===== src/rtl/mul_vec_issue_ctrl.sv =====
// Issue/return controller for the fixed-latency vector Vedic multiplier.
// Tracks in-flight ops and buffers results under credit-based flow control.
module mul_vec_issue_ctrl #(
  parameter int LATENCY    = 3,
  parameter int FIFO_DEPTH = 4,
  parameter int TAG_W      = 4
) (
  input  logic             clk,
  input  logic             rst,
  input  logic             req_valid,
  output logic             req_ready,
  input  logic [31:0]      req_a,
  input  logic [31:0]      req_b,
  input  logic [1:0]       req_op,
  input  logic [1:0]       req_prec,
  input  logic [TAG_W-1:0] req_tag,
  output logic [31:0]      mul_a,
  output logic [31:0]      mul_b,
  output logic [1:0]       mul_op,
  output logic [1:0]       mul_prec,
  input  logic [31:0]      mul_res,
  output logic             rsp_valid,
  input  logic             rsp_ready,
  output logic [31:0]      rsp_data,
  output logic [TAG_W-1:0] rsp_tag,
  output logic             rsp_err
);

  localparam int PW = $clog2(FIFO_DEPTH);
  localparam int CW = $clog2(FIFO_DEPTH + LATENCY + 1) + 1;

  typedef struct packed {
    logic [31:0]      data;
    logic [TAG_W-1:0] tag;
    logic             err;
  } ent_t;

  ent_t             mem_q [FIFO_DEPTH];
  ent_t             mem_d [FIFO_DEPTH];
  logic [LATENCY-1:0] vld_q, vld_d;
  logic [LATENCY-1:0] err_q, err_d;
  logic [TAG_W-1:0] tag_q [LATENCY];
  logic [TAG_W-1:0] tag_d [LATENCY];
  logic [PW-1:0]    wptr_q, wptr_d;
  logic [PW-1:0]    rptr_q, rptr_d;
  logic [PW:0]      cnt_q, cnt_d;

  logic          accept, issue, push, pop;
  logic [CW-1:0] infl, outst;
  ent_t          head;

  assign head      = mem_q[rptr_q];
  assign rsp_valid = (cnt_q != '0);
  assign rsp_data  = head.data;
  assign rsp_tag   = head.tag;
  assign rsp_err   = head.err;
  assign pop       = rsp_valid & rsp_ready;
  assign push      = vld_q[LATENCY-1];

  // Credits count both in-flight ops and queued results, so a
  // non-stallable multiplier can never overrun the FIFO.
  always_comb begin
    infl = '0;
    for (int i = 0; i < LATENCY; i++) begin
      infl = infl + CW'(vld_q[i]);
    end
    outst     = infl + CW'(cnt_q);
    req_ready = rst & ((outst - CW'(pop)) < CW'(FIFO_DEPTH));
  end

  assign accept   = req_valid & req_ready;
  assign issue    = accept & (req_prec != 2'b11);
  assign mul_a    = issue ? req_a    : '0;
  assign mul_b    = issue ? req_b    : '0;
  assign mul_op   = issue ? req_op   : '0;
  assign mul_prec = issue ? req_prec : '0;

  always_comb begin
    vld_d    = '0;
    err_d    = '0;
    tag_d    = tag_q;
    vld_d[0] = accept;
    err_d[0] = (req_prec == 2'b11);
    tag_d[0] = req_tag;
    for (int i = 1; i < LATENCY; i++) begin
      vld_d[i] = vld_q[i-1];
      err_d[i] = err_q[i-1];
      tag_d[i] = tag_q[i-1];
    end
  end

  always_comb begin
    mem_d  = mem_q;
    wptr_d = wptr_q + PW'(push);
    rptr_d = rptr_q + PW'(pop);
    cnt_d  = cnt_q + (PW+1)'(push) - (PW+1)'(pop);
    if (push) begin
      mem_d[wptr_q].data = err_q[LATENCY-1] ? '0 : mul_res;
      mem_d[wptr_q].tag  = tag_q[LATENCY-1];
      mem_d[wptr_q].err  = err_q[LATENCY-1];
    end
  end

  always_ff @(posedge clk or negedge rst) begin
    if (!rst) begin
      vld_q  <= '0;
      err_q  <= '0;
      wptr_q <= '0;
      rptr_q <= '0;
      cnt_q  <= '0;
      for (int i = 0; i < LATENCY; i++) begin
        tag_q[i] <= '0;
      end
      for (int i = 0; i < FIFO_DEPTH; i++) begin
        mem_q[i] <= '0;
      end
    end else begin
      vld_q  <= vld_d;
      err_q  <= err_d;
      tag_q  <= tag_d;
      wptr_q <= wptr_d;
      rptr_q <= rptr_d;
      cnt_q  <= cnt_d;
      mem_q  <= mem_d;
    end
  end

`ifndef SYNTHESIS
  a_no_overflow: assert property (@(posedge clk) disable iff (!rst)
    !(push && !pop && cnt_q == (PW+1)'(FIFO_DEPTH)));
`endif

endmodule


===== config.mk =====
export PLATFORM = ihp-sg13g2
export DESIGN_NAME = mul_vec_issue_ctrl
export DESIGN_NICKNAME = d
export VERILOG_FILES = /design/src/rtl/mul_vec_issue_ctrl.sv
export SDC_FILE = /design/constraint.sdc
export NUM_CORES = 1
export LEC_CHECK = 0
export BUFFER_PORTS_ARGS = -buffer_cell sg13g2_buf_4
export CORE_AREA = 20 20 196 199
export CTS_CLUSTER_SIZE = 6
export DETAILED_ROUTE_END_ITERATION = 8
export DIE_AREA = 0 0 216 219
export GPL_ROUTABILITY_DRIVEN = 0
export HOLD_SLACK_MARGIN = 0.1
export PLACE_DENSITY_LB_ADDON = 0.25
export SYNTH_ARGS = -nofsm -noshare
export SYNTH_HDL_FRONTEND = slang
export SYNTH_SLANG_ARGS = --single-unit

===== constraint.sdc =====
create_clock -name clk -period 1.72 [get_ports clk]
set_input_delay 0.172 -clock clk [delete_from_list [all_inputs] [get_ports clk]]
set_output_delay 0.172 -clock clk [all_outputs]
set_load 0.05 [all_outputs]

==> reports/summary.txt, run 1 <==
Status -> complete, but fails checks
Failing checks -> fanout limit, setup timing
H-Tree Level Count -> 5
Share of layout cells above drive strength 1 -> 31.7%
Deepest clock path buffer count -> 3
Post-synthesis sequential area ratio -> 55.8%
Initial Util -> 49.7%
Max Freq -> 572 MHz
Max-fanout violation count -> 1
Clock root buffer master -> buf_8
Area of the multi-input gates -> 0.00626 sq mm
Die area -> 0.0473 sq mm
Startpoint types -> flop
Relative slew slack -> 87.9%
# diodes -> 0
Layout Nets -> 1283
CP arrival -> 1.58 ns
Clock Latency Late Sink -> 0.37 ns
Leakage -> 0.769 uW
Post-synth cell types -> 30
YS warnings -> 1
CTS Buf Count -> 49
Pin count of the biggest net entering global routing -> 17
Final Hold Fails -> 0
Worst setup EP type -> output pin
Worst-margin pin slew -> 0.303 ns
Die height -> 219 microns
Syn_nets -> 897
Max Slew Vio Count -> 0
Antenna violations before repair -> 0
Post-place instance area -> 0.0186 sq mm
Required time worst endpoint -> 1.55 ns
Remaining antenna violation count after routing -> 0
Number of port buffers -> 214
Synthesis-to-finish area growth -> 45.8%
Initial DRT Pass Iterations -> 4
Synth area leader -> dfrbpq_1
Top-area cell type share of the netlist area -> 55.8%
DR WL Metal3 -> 16.3 mm
Layout Skew -> 0.00891 ns
DRC Markers -> 0
VDD IR-drop max -> 24.2 mV
End of the worst register-to-register path -> mem_q[112]$_DFFE_PN0P_
Reg2reg path depth -> 7
WL Metal2 -> 21.4 mm
Gate Count Post-Synth -> 789
Drt initial violations -> 458
GRT Total Usage -> 10.2%
CP max FO -> 7
FF+latch area -> 0.00848 sq mm
Vias in the first global route -> 7396
Syn Area/Cell -> 19.3 sq um
Rows -> 46
Final setup fails -> 12
# Taps -> 0
Ports -> 215
Synth area leaders -> dfrbpq_1, nand2_1, mux4_1
Most frequent cells in the layout -> nand2_1, buf_4, dfrbpq_1
Commonest non-fill, non-tap cell in the layout -> nand2_1
Metal4 wire len -> 2.45 mm
Crit-path max cell delay -> 0.21 ns
Seq pwr share -> 45.3%
DR vias/cell -> 6.40
FILL cells -> 1225
Worst reg2reg path startpoint -> vld_q[2]$_DFF_PN0_
Final min period -> 1.75 ns
Final core occ -> 72.5%
CTS clk-pin slew, worst paths -> 0.03 ns
Main synth FF type -> dfrbpq_1
CTS tree -> built
Sw Ratio -> 28.0%
Int Pwr -> 13400 uW
Max cap viols -> 0
Launch point of the worst path -> cnt_q[0]$_DFF_PN0_
Routed wire per std cell -> 33.9 microns
RSZ-0062 raised after global routing -> true
R2R Setup Slk -> 0.33 ns
Grt ovf -> 0
Critical path's slowest cell -> dfrbpq_2
Horiz. Die Dim -> 216 microns
Final setup margin -> -0.0294 ns
Classification of the worst setup path -> reg -> out
HP Class -> in -> async
Clock sinks -> 173
PD cells -> 837 mW/mm^2
First-pass GRT wire length -> 55.1 mm
NetSw -> 5190 uW
Final setup TNS -> -0.131 ns
Mapped cell area -> 0.0152 sq mm
Hold Slack -> 0.154 ns
Clock Power Share -> 22.0%
Final period util -> 102%
DR vias -> 7596
Post-route cell area -> 0.0222 sq mm
Comb pwr share -> 32.7%
Cells along the critical path -> nor2b_2 > nor2b_2 > a221oi_1 > and4_2 > buf_16 > buf_8 > nor3_2 > buf_8
Post-DP HPWL -> 28.0 mm
Total Wirelength -> 40.1 mm
Core area -> 0.0305 sq mm
Synth Register Bits -> 173
[metrics by stage]
step	total power, uW	cells	setup slack [ns]
final	18500	1186	-0.0294
after global routing	19300	1186	-0.100
after CTS	18400	1172	-0.0174
after detailed placement	14200	1068	0.0750
after global placement	14000	1067	0.183
after floorplan	12200	789	0.203
[critical path, delay by kind of cell (launching register included)]
kind / cells / cell delay [ns]
simple gates: 4 / 0.57
buf+inv: 3 / 0.33
flops: 1 / 0.21
compound gates: 1 / 0.09
[cells in the mapped netlist (all sizes together) (2+ instances only)]
cell type	number
a21o	2
a21oi	8
and2	2
and4	2
buf	74
dfrbpq	173
inv	4
mux2	20
mux4	37
nand2	201
nand2b	39
nand3	3
nor2	4
nor2b	7
nor3	69
nor4	2
o21ai	132
or2	2
xnor2	4
[flip-flops by register name, summed over array words and instances, names as in the netlist]
register / flops
cnt_q: 3
err_q: 3
mem_q: 148
rptr_q: 2
tag_d: 8
tag_q: 4
vld_q: 3
wptr_q: 2
[how the worst max path moves through the flow]
stage	endpoint	slack, ns	cells after the start
after floorplan	mul_a[10]	0.20	8
after global placement	mul_a[6]	0.18	9
after detailed placement	mul_b[29]	0.08	9
after CTS	mul_a[16]	-0.02	8
after global routing	mul_a[19]	-0.10	8
final	mul_a[17]	-0.03	8
[power by group through the flow]
stage | registers [uW] | clock network, uW | logic [uW]
detailed placement | 8420 | 0 | 5750
CTS | 8400 | 4120 | 5870
global placement | 8380 | 0 | 5660
floorplan | 8160 | 0 | 4000
finish | 8390 | 4090 | 6060
global route | 8530 | 4320 | 6450
[metal layers]
layer   vias to the layer above  share of wire, %  GRT usage, %
Metal1                     3676                 -             -
Metal2                     3661                53          26.7
Metal3                      259                41          15.1
Metal4                        0               6.1         0.207
Metal5                        -                 0             0
[cell families after synthesis]
family	after synthesis	synth area share, %
flops	173	55.8
compound gates	144	8.73
mux	57	11.7
buf+inv	78	5.57
xor+xnor	5	0.478
simple gates	332	17.8
[cell type report]
class / instances / share of cell area, %
multi-input cells: 538 / 28.3
clock inverters: 13 / 0.319
clock buffers: 49 / 6.79
flip-flops and latches: 173 / 38.3
inverters: 4 / 0.0983
repair buffers: 409 / 26.2
[repair_timing]
item,4_1_cts,5_1_grt
endpoints found under the hold margin,137,0
hold buffers,39,0
pin swaps,2,45
setup buffers,3,14
resized for setup,24,146
endpoints found under the setup margin,65,67
Note: power is estimated with default switching activity, not from simulation.
==> run 2: changes to the inputs <==
--- a/config.mk
+++ b/config.mk
@@ -12,7 +12,7 @@
 export DIE_AREA = 0 0 216 219
 export GPL_ROUTABILITY_DRIVEN = 0
 export HOLD_SLACK_MARGIN = 0.1
-export PLACE_DENSITY_LB_ADDON = 0.25
+export PLACE_DENSITY = 0.73
 export SYNTH_ARGS = -nofsm -noshare
 export SYNTH_HDL_FRONTEND = slang
 export SYNTH_SLANG_ARGS = --single-unit
==> reports/summary.txt, run 2 (synthesized netlist as in run 1, its figures left out) <==
Status -> complete, but fails checks
Failing checks -> fanout limit, setup timing
Layout Skew -> 0.0211 ns (+0.0121 ns)
PD cells -> 839 mW/mm^2 (+0.23%)
GRT Total Usage -> 10.1% (-0.096 points)
Max FFs per register -> 148 (unchanged)
Classification of the worst setup path -> in -> out
First-pass GRT wire length -> 54.6 mm (-0.84%)
Clock Latency Late Sink -> 0.38 ns (about the same)
Final core occ -> 72.2% (-0.34 points)
Max cap viols -> 0 (unchanged)
HP Class -> in -> async
Grt ovf -> 0 (unchanged)
Max-fanout violation count -> 1 (unchanged)
CP arrival -> 1.72 ns (+0.14 ns)
Worst slack, placed -> 0.161 ns (+0.0859 ns)
Startpoint types -> input pin
Most frequent cells in the layout -> nand2_1, buf_4, dfrbpq_1
Final std cells w/o fill -> 1196 (+0.84%)
VDD IR-drop max -> 15.4 mV (-36%)
Relative slew slack -> 88.0% (about the same)
Worst-margin pin slew -> 0.301 ns (-0.00212 ns)
Final Hold Fails -> 0 (unchanged)
Die height -> 219 microns (unchanged)
Final min period -> 1.89 ns (+0.142 ns)
CTS tree -> built
Clock sinks -> 173 (unchanged)
Horiz. Die Dim -> 216 microns (unchanged)
Commonest non-fill, non-tap cell in the layout -> nand2_1
Layout Nets -> 1293 (+0.78%)
Max Freq -> 529 MHz (-7.5%)
Final setup margin -> -0.171 ns (-0.142 ns)
Rows -> 46 (unchanged)
CP max FO -> 8 (+1)
Top reg by flops -> mem_q
Synthesis-to-finish area growth -> 45.1%
Core area -> 0.0305 sq mm (unchanged)
RSZ-0062 raised after global routing -> true
Final period util -> 110% (+8.2 points)
CTS clk-pin slew, worst paths -> 0.03 ns (about the same)
End of the worst register-to-register path -> mem_q[60]$_DFFE_PN0P_
Post-DP HPWL -> 27.2 mm (-2.6%)
Reg2reg path depth -> 7 (unchanged)
H-Tree Level Count -> 5 (unchanged)
Total Wirelength -> 39.9 mm (-0.69%)
Die area -> 0.0473 sq mm (unchanged)
DR vias -> 7561 (-0.46%)
Antenna violations before repair -> 0 (unchanged)
Ports -> 215 (unchanged)
CTS Buf Count -> 49 (unchanged)
DR vias/cell -> 6.32 (-1.3%)
Initial Util -> 49.7% (unchanged)
Number of port buffers -> 214 (unchanged)
Routed wire per std cell -> 33.3 microns (-1.5%)
DRC Markers -> 0 (unchanged)
Placed cells -> 1066 (-0.19%)
Post-place instance area -> 0.0185 sq mm (about the same)
Share of layout cells above drive strength 1 -> 31.8% (+0.069 points)
# diodes -> 0 (unchanged)
Deepest clock path buffer count -> 3 (unchanged)
Leakage -> 0.780 uW (+1.4%)
Initial DRT Pass Iterations -> 5 (+1)
Max Slew Vio Count -> 0 (unchanged)
R2R Setup Slk -> 0.31 ns (-0.02 ns)
Pin count of the biggest net entering global routing -> 17 (unchanged)
Final setup fails -> 24 (+12)
Final setup TNS -> -0.741 ns (-0.610 ns)
Worst setup EP type -> output pin
Vias in the first global route -> 7564 (+2.3%)
Post-route cell area -> 0.0220 sq mm (-0.47%)
# Taps -> 0 (unchanged)
Required time worst endpoint -> 1.55 ns (about the same)
Worst reg2reg path startpoint -> vld_q[2]$_DFF_PN0_
Clock root buffer master -> buf_8
Drt initial violations -> 333 (-27%)
Remaining antenna violation count after routing -> 0 (unchanged)
## run 2: worst max-delay path by stage
| stage | from | endpoint | slack, ns |
|---|---|---|---|
| finish | req_prec[0] | mul_b[9] | -0.17 |
| global route | req_prec[0] | mul_b[9] | -0.21 |
| CTS | vld_q[1]$_DFF_PN0_ | mul_prec[1] | -0.02 |
| detailed placement | rsp_ready | mul_prec[1] | 0.16 |
| global placement | cnt_q[0]$_DFF_PN0_ | mul_b[7] | 0.20 |
| floorplan | rsp_ready | mul_a[10] | 0.20 |
## run 2: power by group
group | internal, uW | switching [uW]
clock network | 2780 | 1320
logic | 2770 | 3240
registers | 7760 | 626
total | 13300 | 5180
## run 2: routing by layer
layer   track usage (%)  vias to the layer above  routed length (microns)
Metal5                0                        -                        0
Metal1                -                     3704                        -
Metal2             24.8                     3630                    20900
Metal3             16.4                      227                    17400
Metal4            0.113                        0                     1500
## run 2: layout make-up
class                           count  area, sq um
Timing Repair Buffer              419         5670
Multi-Input combinational cell    538         6290
Clock inverter                     13         70.8
Clock buffer                       49         1500
Sequential cell                   173         8480
Inverter                            4         21.8
Fill cell                        1205         8500
## run 2: per-stage QoR
| step | hold slack (ns) | power [uW] |
|---|---|---|
| 3_3_place_gp | 0.184 | 14000 |
| 4_1_cts | 0.116 | 18400 |
| 2_1_floorplan | 0.184 | 12200 |
| 3_5_place_dp | 0.186 | 14200 |
| 5_1_grt | 0.132 | 19300 |
| 6_report | 0.175 | 18500 |
## run 2: critical path, stage by stage
cell and delay (ns):
dlygate4sd3_1 0.37, buf_4 0.09, and2_1 0.09, nor2_2 0.15, buf_8 0.13, buf_1 0.18, nand2_1 0.18, nor3_2 0.17
buf_4 0.18
## run 2: repair_timing
action	in CTS	in global routing
setup buffers	12	16
hold buffers	40	0
resized for setup	48	109
hold endpoints to repair	136	0
setup endpoints to repair	68	79
pin swaps	4	28
==> run 3: changes to the inputs <==
==> config.mk (replaced) <==
export PLATFORM = ihp-sg13g2
export DESIGN_NAME = mul_vec_issue_ctrl
export DESIGN_NICKNAME = d
export VERILOG_FILES = /design/src/rtl/mul_vec_issue_ctrl.sv
export SDC_FILE = /design/constraint.sdc
export NUM_CORES = 1
export LEC_CHECK = 0
export ABC_AREA = 1
export BUFFER_PORTS_ARGS = -buffer_cell sg13g2_buf_4
export CORE_AREA = 20 20 214 179
export CTS_CLUSTER_SIZE = 6
export DETAILED_ROUTE_END_ITERATION = 8
export DIE_AREA = 0 0 234 199
export GPL_ROUTABILITY_DRIVEN = 0
export HOLD_SLACK_MARGIN = 0.1
export PLACE_DENSITY = 0.74
export SETUP_SLACK_MARGIN = 0.5
export SYNTH_ARGS = -nofsm -noshare
export SYNTH_HDL_FRONTEND = slang
export SYNTH_SLANG_ARGS = --single-unit
==> reports/summary.txt, run 3 <==
Status -> complete, but fails checks
Failing checks -> fanout limit, setup timing
Deepest clock path buffer count -> 3 (unchanged)
Launch point of the worst path -> cnt_q[1]$_DFF_PN0_
Final std cells w/o fill -> 1174 (-1.8%)
NetSw -> 7200 uW (+39%)
Top-area cell type share of the netlist area -> 57.0% (+1.2 points)
Synth area leaders -> dfrbpq_1, mux2_1, a21oi_1
Pin count of the biggest net entering global routing -> 17 (unchanged)
Max-fanout violation count -> 1 (unchanged)
VDD IR-drop max -> 13.7 mV (-11%)
Number of port buffers -> 214 (unchanged)
RSZ-0062 raised after global routing -> true
Max Freq -> 455 MHz (-14%)
Clock sinks -> 173 (unchanged)
Crit-path max cell delay -> 0.18 ns (-0.19 ns)
Total Wirelength -> 44.5 mm (+12%)
Rows -> 41 (-11%)
Max cap viols -> 0 (unchanged)
First-pass GRT wire length -> 59.5 mm (+9.0%)
Routed wire per std cell -> 37.9 microns (+14%)
Sw Ratio -> 30.3% (+2.3 points)
Post-DP HPWL -> 26.6 mm (-2.4%)
Worst reg2reg path startpoint -> cnt_q[1]$_DFF_PN0_
Synthesis-to-finish area growth -> 65.2%
Relative slew slack -> 88.3% (+0.32 points)
Most used cell, CP -> nand2_2
Required time worst endpoint -> 1.55 ns (about the same)
Final min period -> 2.20 ns (+0.304 ns)
Syn_nets -> 858 (-4.3%)
Metal4 wire len -> 2.09 mm (+40%)
Final Hold Fails -> 0 (unchanged)
Comb pwr share -> 46.1% (+14 points)
Antenna violations before repair -> 0 (unchanged)
WHS Path Cells -> 3
Die area -> 0.0466 sq mm (-1.6%)
Clock Latency Late Sink -> 0.37 ns (about the same)
Worst path top cell family by delay -> simple AND/OR/NAND/NOR gates
Drt initial violations -> 471 (+41%)
Top-count cell post-synth -> dfrbpq_1
Worst setup EP type -> output pin
Vias in the first global route -> 7655 (+1.2%)
Die height -> 199 microns (-9.1%)
FILL cells -> 872 (-28%)
# Taps -> 0 (unchanged)
Post-synth cell types -> 24 (-20%)
CTS tree -> built
Critical path's slowest cell -> dfrbpq_2
FF+latch area -> 0.00848 sq mm (unchanged)
Top reg by flops -> mem_q
Cells along the critical path -> nor2_2 > nand2_2 > buf_2 > nand2_2 > nand2_2 > nand3_1 > nand2_1 > nand2_1 > nand3_1 > nand2_2 > nand2_2 > nand2b_1 > nor2b_2 > nand3_1 > buf_4 > buf_8 > buf_8 > nor2b_2 > buf_8
HP Class -> in -> reg
Reg2reg path depth -> 18 (+11)
Synth Register Bits -> 173 (unchanged)
Worst-margin pin slew -> 0.293 ns (-0.00797 ns)
Max FFs per register -> 148 (unchanged)
Seq pwr share -> 36.5% (-8.9 points)
Placed cells -> 1035 (-2.9%)
Initial DRT Pass Iterations -> 4 (-1)
Final period util -> 128% (+18 points)
Final setup fails -> 69 (+190%)
Post-route cell area -> 0.0246 sq mm (+12%)
Most frequent cells in the layout -> buf_8, dfrbpq_1, mux2_1
DRC Markers -> 0 (unchanged)
CTS Buf Count -> 49 (unchanged)
Post-synthesis sequential area ratio -> 57.0% (+1.2 points)
CP max FO -> 8 (unchanged)
Remaining antenna violation count after routing -> 0 (unchanged)
Classification of the worst setup path -> reg -> out
Main synth FF type -> dfrbpq_1
Final setup margin -> -0.476 ns (-0.304 ns)
Share of layout cells above drive strength 1 -> 48.7% (+17 points)
CP arrival -> 2.02 ns (+0.30 ns)
DR vias -> 7488 (-0.97%)
WL Metal2 -> 24.3 mm (+16%)
Syn Area/Cell -> 19.8 sq um (+3.0%)
Synth area leader -> dfrbpq_1
CTS clk-pin slew, worst paths -> 0.03 ns (about the same)
Gate Count Post-Synth -> 750 (-4.9%)
DR vias/cell -> 6.38 (+0.89%)
PD cells -> 966 mW/mm^2 (+15%)
DR WL Metal3 -> 18.0 mm (+3.3%)
Grt ovf -> 0 (unchanged)
Mapped cell area -> 0.0149 sq mm (-2.1%)
Leakage -> 0.689 uW (-12%)
YS warnings -> 1 (unchanged)
Sum of buffers and inverters on the critical path -> 5 (unchanged)
Max Slew Vio Count -> 0 (unchanged)
GRT Total Usage -> 11.4% (+1.3 points)
Clock Power Share -> 17.4% (-4.8 points)
Initial Util -> 49.6% (-0.099 points)
Startpoint types -> flop
Post-place instance area -> 0.0186 sq mm (+0.39%)
Commonest non-fill, non-tap cell in the layout -> buf_8
Area of the multi-input gates -> 0.00644 sq mm (+2.4%)
Ports -> 215 (unchanged)
Clock root buffer master -> buf_8
Layout Nets -> 1271 (-1.7%)
Core area -> 0.0300 sq mm (-1.9%)
# diodes -> 0 (unchanged)
Horiz. Die Dim -> 234 microns (+8.3%)
Cell count along the critical path -> 19 (+10)
Top cells by count, synth -> dfrbpq_1, mux2_1, a21oi_1
Int Pwr -> 16500 uW (+24%)
H-Tree Level Count -> 5 (unchanged)
Start point of the worst hold path -> mul_res[28]
Layout Skew -> 0.0152 ns (-0.00586 ns)
==> run 3: layout make-up <==
cell class	instances	share of cell area, %
flip-flops and latches	173	34.5
repair buffers	420	32.4
multi-input cells	503	26.2
clock buffers	49	6.12
inverters	16	0.443
clock inverters	13	0.288
==> run 3: final timing paths <==
path | endpoint | slack (ns)
max | mul_a[28] | -0.48
min | mem_q[107]$_DFFE_PN0P_ | 0.11
max reg2reg | vld_q[0]$_DFF_PN0_ | 0.16
min reg2reg | tag_q[3]$_DFF_PN0_ | 0.19
max in group asynchronous | mem_q[126]$_DFFE_PN0P_ | 0.77
min in group asynchronous | mem_q[11]$_DFFE_PN0P_ | 0.19
==> run 3: repair_timing <==
action                     in CTS  in global routing
setup endpoints to repair     249                225
resized for setup             379                 75
pin swaps                      37                 37
hold buffers                   26                  2
setup buffers                  33                 16
hold endpoints to repair       56                  3
==> run 3: kinds of logic (layout without fill, tap and decap cells) <==
logic type	after synthesis	count (layout)	synth area share, %
muxes	128	128	15.6
AOI/OAI and AO/OA	137	137	8.83
DFF	173	173	57.0
buffers and inverters	74	498	4.40
xor gates and xnor gates	9	9	0.878
and+or+nand+nor	229	229	13.3
==> run 3: power groups by stage <==
stage	clock [uW]	sequential [uW]	combinational [uW]
after floorplan	0	8270	4490
after global placement	0	8430	6630
after detailed placement	0	8450	6700
after CTS	4100	8530	9950
after global routing	4310	8780	11400
final	4140	8680	10900
==> run 3: stage by stage <==
stage,TNS [ns],worst slack (ns),hold slack [ns],power [uW],utilization (%)
floorplan,-14.88,-0.252,0.184,12800,-
global placement,-0.408,-0.0159,0.184,15100,62.1
detailed placement,-3.46,-0.0762,0.184,15200,62.1
CTS,-24.76,-0.378,0.100,22600,79.2
global route,-38.54,-0.597,0.0899,24500,82.0
finish,-29.93,-0.476,0.113,23700,82.0
==> run 3: per-layer routing <==
metal	track usage, %	vias up	part of all wire [%]
Metal1	-	3551	-
Metal2	29.2	3649	55
Metal4	0.380	8	4.7
Metal3	17.3	280	41
Metal5	0	-	0.15
==> run 3: tightest hold or removal path: stages <==
cell and delay [ns]:
buf_4 0.06, nor2b_1 0.10, mux2_1 0.12
